## config.mk

```make
export PLATFORM = ihp-sg13g2
export DESIGN_NAME = hamm_dec_sched
export DESIGN_NICKNAME = d
export VERILOG_FILES = /design/src/rtl/hamm_pkg.sv /design/src/rtl/hamm_decoder.sv /design/src/rtl/hamm_rr_arb2.sv /design/src/rtl/hamm_dec_sched.sv
export SDC_FILE = /design/constraint.sdc
export NUM_CORES = 1
export LEC_CHECK = 0
export BUFFER_PORTS_ARGS = -buffer_cell sg13g2_buf_4
export CORE_UTILIZATION = 30
export CTS_BUF_LIST = sg13g2_buf_8
export DETAILED_ROUTE_END_ITERATION = 16
export SYNTH_ARGS = -nofsm -noshare
export SYNTH_HDL_FRONTEND = slang
export SYNTH_HIERARCHICAL = 1
export SYNTH_SLANG_ARGS = --single-unit
export TNS_END_PERCENT = 30
```

## constraint.sdc

```tcl
create_clock -name clk -period 2.4 [get_ports clk]
set_clock_uncertainty 0.05 [all_clocks]
set_input_delay 0.24 -clock clk [delete_from_list [all_inputs] [get_ports clk]]
set_output_delay 0.24 -clock clk [all_outputs]
set_load 0.005 [all_outputs]
```

## src/rtl/hamm_pkg.sv

```systemverilog
// Shared widths, FSM state and result payload for the (7,4) Hamming decode scheduler.
package hamm_pkg;

  localparam int unsigned CODE_W = 7;
  localparam int unsigned DATA_W = 4;
  localparam int unsigned SYN_W  = 3;

  typedef enum logic {
    EMPTY = 1'b0,
    FULL  = 1'b1
  } state_e;

  typedef struct packed {
    logic [DATA_W-1:0] data;
    logic [SYN_W-1:0]  syn;
    logic              src;
  } res_t;

endpackage

```

## src/rtl/hamm_decoder.sv

```systemverilog
// Combinational (7,4) Hamming SEC decoder; codeword bit k lives at index k-1.
module hamm_decoder
  import hamm_pkg::*;
(
  input  logic [CODE_W-1:0] i_code,
  output logic [DATA_W-1:0] o_data,
  output logic [SYN_W-1:0]  o_syn
);

  logic w_s1, w_s2, w_s4;

  assign w_s1  = i_code[0] ^ i_code[2] ^ i_code[4] ^ i_code[6];
  assign w_s2  = i_code[1] ^ i_code[2] ^ i_code[5] ^ i_code[6];
  assign w_s4  = i_code[3] ^ i_code[4] ^ i_code[5] ^ i_code[6];
  assign o_syn = {w_s4, w_s2, w_s1};

  // Only data positions need correcting; a parity-bit syndrome leaves data as received.
  assign o_data[3] = i_code[6] ^ (o_syn == SYN_W'(7));
  assign o_data[2] = i_code[5] ^ (o_syn == SYN_W'(6));
  assign o_data[1] = i_code[4] ^ (o_syn == SYN_W'(5));
  assign o_data[0] = i_code[2] ^ (o_syn == SYN_W'(3));

endmodule

```

## src/rtl/hamm_rr_arb2.sv

```systemverilog
// Two-way round-robin arbiter; the last-grant pointer advances only on an accepted grant.
module hamm_rr_arb2 (
  input  logic       clk,
  input  logic       rst,
  input  logic [1:0] i_valid,
  input  logic       i_accept,
  output logic       o_grant
);

  logic r_last;
  logic w_grant;

  always_comb begin
    w_grant = i_valid[1];
    if (&i_valid) w_grant = ~r_last;
  end

  // Reset value 1 lets ch0 win the first contested cycle.
  always_ff @(posedge clk) begin
    if (rst) begin
      r_last <= 1'b1;
    end else if (i_accept) begin
      r_last <= w_grant;
    end
  end

  assign o_grant = w_grant;

endmodule

```

## src/rtl/hamm_dec_sched.sv

```systemverilog
// Two-channel round-robin scheduler over one shared Hamming decoder with a registered result.
// Optional per-channel corrected-error counters are built when HAMM_ERR_STATS_EN is defined.
module hamm_dec_sched
  import hamm_pkg::*;
#(
  parameter int unsigned CNT_W = 16
) (
  input  logic              clk,
  input  logic              rst,
  input  logic              ch0_valid,
  input  logic [CODE_W-1:0] ch0_code,
  output logic              ch0_ready,
  input  logic              ch1_valid,
  input  logic [CODE_W-1:0] ch1_code,
  output logic              ch1_ready,
  output logic              out_valid,
  input  logic              out_ready,
  output logic [DATA_W-1:0] out_data,
  output logic [SYN_W-1:0]  out_syn,
  output logic              out_src,
  input  logic              err_clr,
  output logic [CNT_W-1:0]  err_cnt0,
  output logic [CNT_W-1:0]  err_cnt1
);

  state_e            r_state;
  logic              r_out_valid;
  res_t              r_res;

  logic              w_can_load;
  logic              w_any_valid;
  logic              w_accept;
  logic              w_grant;
  logic [CODE_W-1:0] w_code;
  logic [DATA_W-1:0] w_data;
  logic [SYN_W-1:0]  w_syn;
  res_t              w_res;

  assign w_any_valid = ch0_valid | ch1_valid;
  assign w_can_load  = (r_state == EMPTY) | out_ready;
  assign w_accept    = w_can_load & w_any_valid;
  assign ch0_ready   = w_can_load & ~w_grant;
  assign ch1_ready   = w_can_load & w_grant;
  assign w_code      = w_grant ? ch1_code : ch0_code;

  hamm_rr_arb2 u_arb (
    .clk      (clk),
    .rst      (rst),
    .i_valid  ({ch1_valid, ch0_valid}),
    .i_accept (w_accept),
    .o_grant  (w_grant)
  );

  hamm_decoder u_dec (
    .i_code (w_code),
    .o_data (w_data),
    .o_syn  (w_syn)
  );

  assign w_res = '{data: w_data, syn: w_syn, src: w_grant};

  // Output register FSM: FULL holds its result until out_ready, then reloads or drains.
  always_ff @(posedge clk) begin
    if (rst) begin
      r_state     <= EMPTY;
      r_out_valid <= 1'b0;
      r_res       <= '0;
    end else begin
      case (r_state)
        EMPTY: begin
          if (w_any_valid) begin
            r_state     <= FULL;
            r_out_valid <= 1'b1;
            r_res       <= w_res;
          end
        end
        FULL: begin
          if (out_ready) begin
            if (w_any_valid) begin
              r_out_valid <= 1'b1;
              r_res       <= w_res;
            end else begin
              r_state     <= EMPTY;
              r_out_valid <= 1'b0;
            end
          end
        end
        default: begin
          r_state     <= EMPTY;
          r_out_valid <= 1'b0;
        end
      endcase
    end
  end

  assign out_valid = r_out_valid;
  assign out_data  = r_res.data;
  assign out_syn   = r_res.syn;
  assign out_src   = r_res.src;

`ifdef HAMM_ERR_STATS_EN
  localparam logic [CNT_W-1:0] CNT_MAX = '1;

  logic [CNT_W-1:0] r_cnt0;
  logic [CNT_W-1:0] r_cnt1;
  logic             w_err;

  assign w_err = w_accept & (w_syn != '0);

  // Clear wins over a same-cycle increment; counts stick at all-ones.
  always_ff @(posedge clk) begin
    if (rst || err_clr) begin
      r_cnt0 <= '0;
      r_cnt1 <= '0;
    end else if (w_err) begin
      if (!w_grant && (r_cnt0 != CNT_MAX)) r_cnt0 <= r_cnt0 + CNT_W'(1);
      if (w_grant && (r_cnt1 != CNT_MAX))  r_cnt1 <= r_cnt1 + CNT_W'(1);
    end
  end

  assign err_cnt0 = r_cnt0;
  assign err_cnt1 = r_cnt1;
`else
  logic w_unused_clr;

  assign w_unused_clr = err_clr;
  assign err_cnt0     = '0;
  assign err_cnt1     = '0;
`endif

endmodule

```

==> results of run 1 <==
==> state kept, by name (all words and copies together) (netlist names) <==
register      flops
out_data          4
out_syn           3
r_state           1
out_src           1
out_valid         1
u_arb/r_last      1
==> metrics by stage <==
step | setup slack [ns] | power, µW
6_report | 0.654 | 631
5_1_grt | 0.441 | 669
4_1_cts | 0.632 | 636
3_5_place_dp | 0.514 | 496
3_3_place_gp | 0.495 | 495
2_1_floorplan | 0.777 | 449
==> cells by family (layout without fill, tap and decap cells) <==
family                    after synthesis  count (layout)  synth area share (%)
AOI/OAI and AO/OA                      13              13                  6.90
and+or+nand+nor                        47              47                  22.2
buffers and inverters                  43              43                  18.4
other                                   3              43                  1.12
xor gates and xnor gates               13              13                  9.70
DFF                                    11              11                  27.7
muxes                                  15              15                  14.0
==> cell type report <==
| type | instances | area [µm²] |
|---|---|---|
| multi-input combinational | 88 | 1030 |
| inverter | 3 | 23.6 |
| tie | 43 | 312 |
| clock inverter | 1 | 5.44 |
| timing repair buffer | 36 | 472 |
| fill | 409 | 3610 |
| clock buffer | 3 | 70.8 |
| sequential | 11 | 539 |
==> worst min path at each step <==
stage          startpoint        end  slack (ns)
6_report              rst  out_valid        0.22
3_5_place_dp    out_valid  out_valid        0.25
4_1_cts               rst  out_valid        0.22
5_1_grt               rst  out_valid        0.22
2_1_floorplan   out_valid  out_valid        0.23
3_3_place_gp    out_valid  out_valid        0.25
==> cells in the mapped netlist, types with 2 or more instances <==
cell type	n	area, µm²
buf_1	35	254
nor2b_1	19	172
mux2_1	15	272
dfrbpq_1	11	539
nand2_1	8	58.1
xnor2_1	8	116
a21oi_1	5	45.4
o21ai_1	5	45.4
xor2_1	5	72.6
nand3_1	4	36.3
nor3_1	3	27.2
a221oi_1	2	29.0
and2_1	2	18.1
buf_2	2	18.1
buf_8	2	47.2
nand2b_1	2	18.1
nand2b_2	2	29.0
nor2_1	2	14.5
tiehi	2	14.5
==> power groups by stage <==
stage / combinational (µW) / clock (µW) / sequential, µW
after floorplan: 160 / 0 / 289
after global placement: 204 / 0 / 291
after detailed placement: 205 / 0 / 291
after CTS: 206 / 142 / 289
after global routing: 230 / 148 / 291
final: 205 / 137 / 288
==> metal layers <==
layer	routed length [µm]	vias up	part of all wire, %	track usage [%]
Metal1	-	480	-	-
Metal2	1620	355	45	7.67
Metal3	1980	0	55	7.18
Metal4	0	0	0	0
Metal5	0	-	0	0
==> cells in the final DEF (no fill, tap or decap), drive strengths merged <==
cell,Yosys,final
xnor2,8,8
a21oi,6,6
a221oi,2,2
o21ai,5,5
tielo,1,32
xor2,5,5
nand4,1,1
nor3,3,3
inv,3,4
mux2,15,15
nand2,9,9
nand3b,1,1
buf,40,39
nor2,3,3
and2,2,2
dfrbpq,11,11
tiehi,2,11
and3,1,1
nand3,4,4
nand2b,4,4
nor2b,19,19
==> out/qor.txt, run 1 <==
Total grt overflow = 0
Critical path's top delay family = simple AND/OR/NAND/NOR gates
CP max-delay cell = mux2_1
WL/cell = 19.4 µm
Final Hold Viols = 0
Num CTS Buffers = 3
Hold Slack = 0.217 ns
Actual slew at the worst max-slew pin = 0.264 ns
Antenna Nets Post-Route = 0
RSZ-0062 raised after global routing = no
MaxCap Viol Count = 0
LEAKAGE = 0.236 µW
Worst setup startpoint = u_arb/r_last
Antenna violations before repair = 0
Post-Route Utilization = 40.4%
Post-Synthesis Cells = 145
Diodes inserted = 0
CTS Buffer Depth = 2
Critical Path, Cell by Cell = nand2_2 > and2_1 > buf_1 > mux2_1 > xor2_1 > nor3_1 > o21ai_1 > xnor2_1 > nor2b_1 > mux2_1
Crit path DAT = 1.70 ns
Area after DPL = 2370 µm²
Main synth FF type = dfrbpq_1
GRT Resource Usage Total = 3.71%
Largest net degree at the start of global routing = 9
Layout cell share with drive strength beyond 1 = 21.1%
Switching Share = 21.9%
# resized after CTS = 0
Crit Path Category = reg2reg
HPWL Detailed = 3160 µm
RePlAce Congestion = 0.565
Core Region = 6060 µm²
Worst path buffer plus inverter count = 1
H-tree levels = 1
Crit-path most repeated cell = mux2_1
Avg Inst Size Synth = 13.4 µm²
CTS tree = built
Row count = 20
CP endpoint kind = flip-flop
Netlist cell types = 30
Initial drt markers = 48
VDD IR max = 0.00238 V
Post-synthesis sequential area ratio = 27.7%
Hold Path Stages = 2
IO Count = 63
Setup violations, final = 0
Area growth, synth to finish = 25.9%
Pint = 492 µW
Max-fanout violation count = 0
DIE AREA = 13300 µm²
PwrDens = 258 nW/µm²
CTS clk-pin slew, worst paths = 0.03 ns
Worst setup path end = out_data[1]
Skew-Pair Late Insertion Delay = 0.12 ns
Post-synthesis cell area = 1950 µm²
Worst Path Max Fanout = 7
Worst setup SP type = flip-flop
RR Endpoint = out_data[1]
DRC = 0
Hold-fix buffer count after cts = 0
Hold Crit Class = in2reg
Clk sink count = 11
Reg-to-reg slack, setup = 0.65 ns
Register share of total power = 45.7%
CTS root buf = buf_8
Synth warn = 5
First-pass iteration count of the detailed router = 2
Total Neg Setup Slack = 0 ns
Finished Cell Area = 2450 µm²
Die extent in x = 116 µm
Inst Count DP = 181
Final wirelength = 3600 µm
WP depth = 10
Required @ worst endpoint = 2.36 ns
Initial core utilization = 32.1%
Final min period = 1.75 ns
Max Slew Vio Count = 0
Slowest stage delay, CP = 0.25 ns
Status = finished clean
Nets = 206
Rel. slew slack = 89.5%
Post-Layout Cell Count = 185
Tcrit/Tclk final = 72.7%
Setup Fix Bufs, Post-CTS = 0
PortBufs = 29
Combinational power share = 32.6%
Post-DR vias/cell = 4.51
Origin of the critical flop-to-flop path = u_arb/r_last
#FFs+latches synth = 11
Tap cell count = 0
Sw power = 138 µW
First-pass GRT wire length = 5630 µm
Vias in the first global route = 929
Die height = 116 µm
DR vias = 835
FF-to-FF path depth = 10
Clock Power Share = 21.7%
Fmax = 0.573 GHz
Power figures use the tool's default switching activity.
==> run 2, diff against run 1 <==
==> constraint.sdc (replaced) <==
create_clock -name clk -period 1.45 [get_ports clk]
set_clock_uncertainty 0.05 [all_clocks]
set_input_delay 0.145 -clock clk [delete_from_list [all_inputs] [get_ports clk]]
set_output_delay 0.145 -clock clk [all_outputs]
set_load 0.005 [all_outputs]
==> run 2 against run 1 <==
The run now ends with setup timing unresolved. Clock power is 75% higher. Total power is 75% higher. Hold slack better by 0.0035 ns. Sequential power is 66% higher. Highest routed layer is now Metal4. Global-route usage is 0.40 points higher. Routed wire length is 12% higher. Critical path depth is 1 higher. First-iteration DRC count is 31% higher. Die area stayed put. Register-to-register slack worse by 0.76 ns.
==> out/qor.txt, run 2 (synthesis gave the netlist of run 1 again) <==
Total Neg Setup Slack = -0.334 ns
Number of flip-flops in the largest register = 4
Max Slew Vio Count = 0
CTS root buf = buf_8
CTS Buffer Depth = 2
Tcrit/Tclk final = 107%
Crit path DAT = 1.51 ns
Setup violations, final = 4
Diodes inserted = 0
Core Region = 6060 µm²
First-pass iteration count of the detailed router = 3
Die height = 116 µm
Rel. slew slack = 90.6%
Max-fanout violation count = 0
CTS tree = built
Antenna violations before repair = 0
RSZ-0062 raised after global routing = yes
CTS clk-pin slew, worst paths = 0.03 ns
Hold-fix buffer count after cts = 0
Clk sink count = 11
Final min period = 1.55 ns
Most common cell after layout, fill and taps aside = tielo
HPWL Detailed = 3450 µm
Commonest cells after routing, fill and taps aside = 32 x tielo, 29 x buf_4, 23 x buf_1
PortBufs = 29
VDD IR max = 0.00227 V
Skew-Pair Late Insertion Delay = 0.13 ns
DIE AREA = 13300 µm²
Crit Path Category = reg2reg
Metal3 wire len = 1860 µm
Final Hold Viols = 0
Largest net degree at the start of global routing = 9
LEAKAGE = 0.227 µW
Actual slew at the worst max-slew pin = 0.236 ns
WL/cell = 19.4 µm
PwrDens = 419 nW/µm²
Initial drt markers = 63
Hold Crit Class = in2reg
IO Count = 63
Row count = 20
DR vias = 917
Failing checks = setup timing
Num CTS Buffers = 3
Worst setup SP type = flip-flop
Worst Path Max Fanout = 7
Area growth, synth to finish = 35.5%
Required @ worst endpoint = 1.41 ns
Vias in the first global route = 997
H-tree levels = 1
DRC = 0
RePlAce Congestion = 0.554
Metal4 WL = 19 µm
Setup ws final = -0.102 ns
Final wirelength = 4040 µm
Tap cell count = 0
Fmax = 0.644 GHz
Die extent in x = 116 µm
Initial core utilization = 32.1%
MaxCap Viol Count = 0
GRT Resource Usage Total = 4.11%
First-pass GRT wire length = 6140 µm
Layout cell share with drive strength beyond 1 = 24.0%
Nets = 229
CP endpoint kind = flip-flop
Antenna Nets Post-Route = 0
Post-DR vias/cell = 4.41
Post-Route Utilization = 43.5%
Status = finished with violations
Total grt overflow = 0
WL Metal2 = 2160 µm
run 2: worst max-delay path, stage by stage (launching register included):
cell and delay [ns]:
dfrbpq_2 0.18, nand2_2 0.03, and2_2 0.15, mux2_2 0.21, xor2_1 0.12, buf_1 0.10, xor2_1 0.12, buf_1 0.09
a21oi_1 0.03, a221oi_1 0.12, nor2b_1 0.13, mux2_1 0.10
run 2: path summary, 6_finish.rpt:
check / to / slack [ns] / from / cells past startpoint
hold reg to reg: out_valid / 0.28 / out_valid / 2
setup / recovery: out_data[3] / -0.10 / u_arb/r_last / 11
hold / removal: out_valid / 0.22 / out_ready / 4
setup reg to reg: out_data[3] / -0.10 / u_arb/r_last / 11
run 2: layout make-up:
cell class	instances	area (µm²)
clock inverters	1	5.44
inverters	3	23.6
flip-flops and latches	11	541
multi-input cells	88	1030
fillers	393	3420
tie cells	43	312
clock buffers	3	70.8
repair buffers	59	651
run 2: repair_timing:
item | in CTS | in global routing
resized for setup | 2 | 1
endpoints found under the setup margin | 7 | 7
pin swaps | 7 | 3
setup buffers | 2 | 2
run 2: stage by stage:
stage	setup slack [ns]	instance area, µm²	std cells	hold WS, ns	total power, µW
floorplan	-0.0593	2240	185	0.196	745
global placement	-0.179	2530	200	0.255	855
detailed placement	-0.194	2530	200	0.269	857
CTS	-0.114	2620	206	0.219	1110
global route	-0.230	2640	208	0.231	1170
finish	-0.102	2640	208	0.221	1110
run 2: report_power, final:
part	internal, µW	switching, µW
clock	155	85.1
sequential	464	13.6
combinational	229	158
total	848	257
run 2: per-layer routing:
metal	global-route usage, %	share of wire (%)	vias to the layer above
Metal3	7.31	46	10
Metal2	9.35	53	380
Metal4	0	0.47	0
Metal5	0	0	-
Metal1	-	-	527
==> run 3, diff against run 2 <==
--- a/config.mk
+++ b/config.mk
@@ -9,6 +9,7 @@
 export CORE_UTILIZATION = 30
 export CTS_BUF_LIST = sg13g2_buf_8
 export DETAILED_ROUTE_END_ITERATION = 16
+export REMOVE_ABC_BUFFERS = 1
 export SYNTH_ARGS = -nofsm -noshare
 export SYNTH_HDL_FRONTEND = slang
 export SYNTH_HIERARCHICAL = 1
==> constraint.sdc (replaced) <==
create_clock -name clk -period 1.7 [get_ports clk]
set_clock_uncertainty 0.05 [all_clocks]
set_input_delay 0.17 -clock clk [delete_from_list [all_inputs] [get_ports clk]]
set_output_delay 0.17 -clock clk [all_outputs]
set_load 0.005 [all_outputs]
==> run 3 against run 2 <==
The run now ends clean. Routed wire length fell by 4.5%. First-iteration DRC count down 33%. Combinational power decreased by 17%. Clock power shrank 18%. Worst setup slack gained 0.23 ns. Utilization is 0.54 points lower. Flip-flop and latch count did not move. Critical path type unchanged. Largest cell class unchanged. Largest power group unchanged.
==> out/qor.txt, run 3 (synthesis gave the netlist of run 1 again) <==
Area growth, synth to finish = 33.9%
Tap cell count = 0
Vias in the first global route = 971
Crit path DAT = 1.54 ns
Initial drt markers = 42
Total power = 927 µW
Clk sink count = 11
Layout cell share with drive strength beyond 1 = 22.1%
Area after DPL = 2430 µm²
Num CTS Buffers = 3
Sw power = 209 µW
Hold Path Stages = 3
DIE AREA = 13300 µm²
Hold Crit Class = in2reg
IO Count = 63
Most common cell after layout, fill and taps aside = tielo
Metal4 WL = 0 µm
Critical path's top delay family = simple AND/OR/NAND/NOR gates
CP max-delay cell = dfrbpq_2
H-tree levels = 1
Actual slew at the worst max-slew pin = 0.247 ns
Hold-fix buffer count after cts = 0
Finished Cell Area = 2600 µm²
Critical Path, Cell by Cell = nand2_2 > and2_2 > buf_1 > mux2_1 > xor2_1 > buf_1 > xor2_1 > o21ai_1 > a221oi_1 > nor2b_1 > mux2_1
Status = finished clean
Tcrit/Tclk final = 92.5%
LEAKAGE = 0.229 µW
Pint = 719 µW
Number of flip-flops in the largest register = 4
CTS Buffer Depth = 2
Final Hold Viols = 0
Hold Slack = 0.201 ns
PortBufs = 29
Combinational power share = 34.8%
Setup violations, final = 0
Final wirelength = 3860 µm
Clock Power Share = 21.3%
Post-DR vias/cell = 4.28
Largest net degree at the start of global routing = 9
PwrDens = 356 nW/µm²
CTS root buf = buf_8
Pre-CTS setup slack = -0.0835 ns
Initial core utilization = 32.1%
Skew-Pair Late Insertion Delay = 0.13 ns
Total grt overflow = 0
VDD IR max = 0.00122 V
CP endpoint kind = flip-flop
Row count = 20
Worst Path Max Fanout = 8
MaxCap Viol Count = 0
Die height = 116 µm
DRC = 0
WL Metal2 = 2000 µm
Metal3 wire len = 1860 µm
Max Slew Vio Count = 0
RePlAce Congestion = 0.552
Nets = 225
Register share of total power = 44.0%
CTS tree = built
First-pass GRT wire length = 5940 µm
Required @ worst endpoint = 1.66 ns
Diodes inserted = 0
CTS clk-pin slew, worst paths = 0.03 ns
Fmax = 0.636 GHz
Max-fanout violation count = 0
FF-to-FF path depth = 11
Rel. slew slack = 90.1%
Worst setup SP type = flip-flop
HPWL Detailed = 3220 µm
Core Region = 6060 µm²
Worst path buffer plus inverter count = 2
First-pass iteration count of the detailed router = 4
Crit Path Category = reg2reg
GRT Resource Usage Total = 3.94%
Setup ws final = 0.127 ns
WP depth = 11
Final min period = 1.57 ns
Slowest stage delay, CP = 0.19 ns
DR vias = 874
Die extent in x = 116 µm
Antenna violations before repair = 0
Antenna Nets Post-Route = 0
WL/cell = 18.9 µm
Commonest cells after routing, fill and taps aside = 32 x tielo, 30 x buf_4, 23 x buf_1
Switching Share = 22.5%
## run 3: area by class of cell
cell class / instances / area [µm²]
sequential: 11 / 541
fill: 399 / 3460
timing repair buffer: 55 / 621
tie: 43 / 312
clock buffer: 3 / 70.8
inverter: 3 / 23.6
clock inverter: 1 / 5.44
multi-input combinational: 88 / 1030
## run 3: timing repair
item / CTS / global route
resized for setup: 1 / 4
pin swaps: 1 / 4
setup buffers: 1 / 10
endpoints found under the setup margin: 3 / 4
## run 3: per-stage QoR
stage               cells  TNS [ns]  util [%]
detailed placement    189    -0.229      40.2
global placement      189    -0.183      40.2
finish                204         0      43.0
floorplan             145         0         -
CTS                   194         0      41.6
global route          204   -0.0203      43.0
## run 3: worst paths after layout
check                       to    startpoint  slack (ns)
hold reg to reg      out_valid     out_valid        0.25
hold / removal    u_arb/r_last     ch1_valid        0.20
setup reg to reg   out_data[3]  u_arb/r_last        0.13
setup / recovery   out_data[3]  u_arb/r_last        0.13
## run 3: layer usage
metal	vias up	track usage [%]	part of all wire, %
Metal1	519	-	-
Metal2	355	9.21	52
Metal3	0	6.84	48
Metal4	0	0	0
Metal5	-	0	0
## run 3: power by group through the flow
stage          Combinational (µW)  Clock, µW  Sequential [µW]
2_1_floorplan                 189          0              408
3_3_place_gp                  300          0              410
3_5_place_dp                  303          0              410
4_1_cts                       307        201              408
5_1_grt                       359        212              411
6_report                      322        197              408
## run 3: worst min-delay path, stage by stage
cell,delay (ns)
buf_4,0.06
nand3_1,0.04
nand2_1,0.06
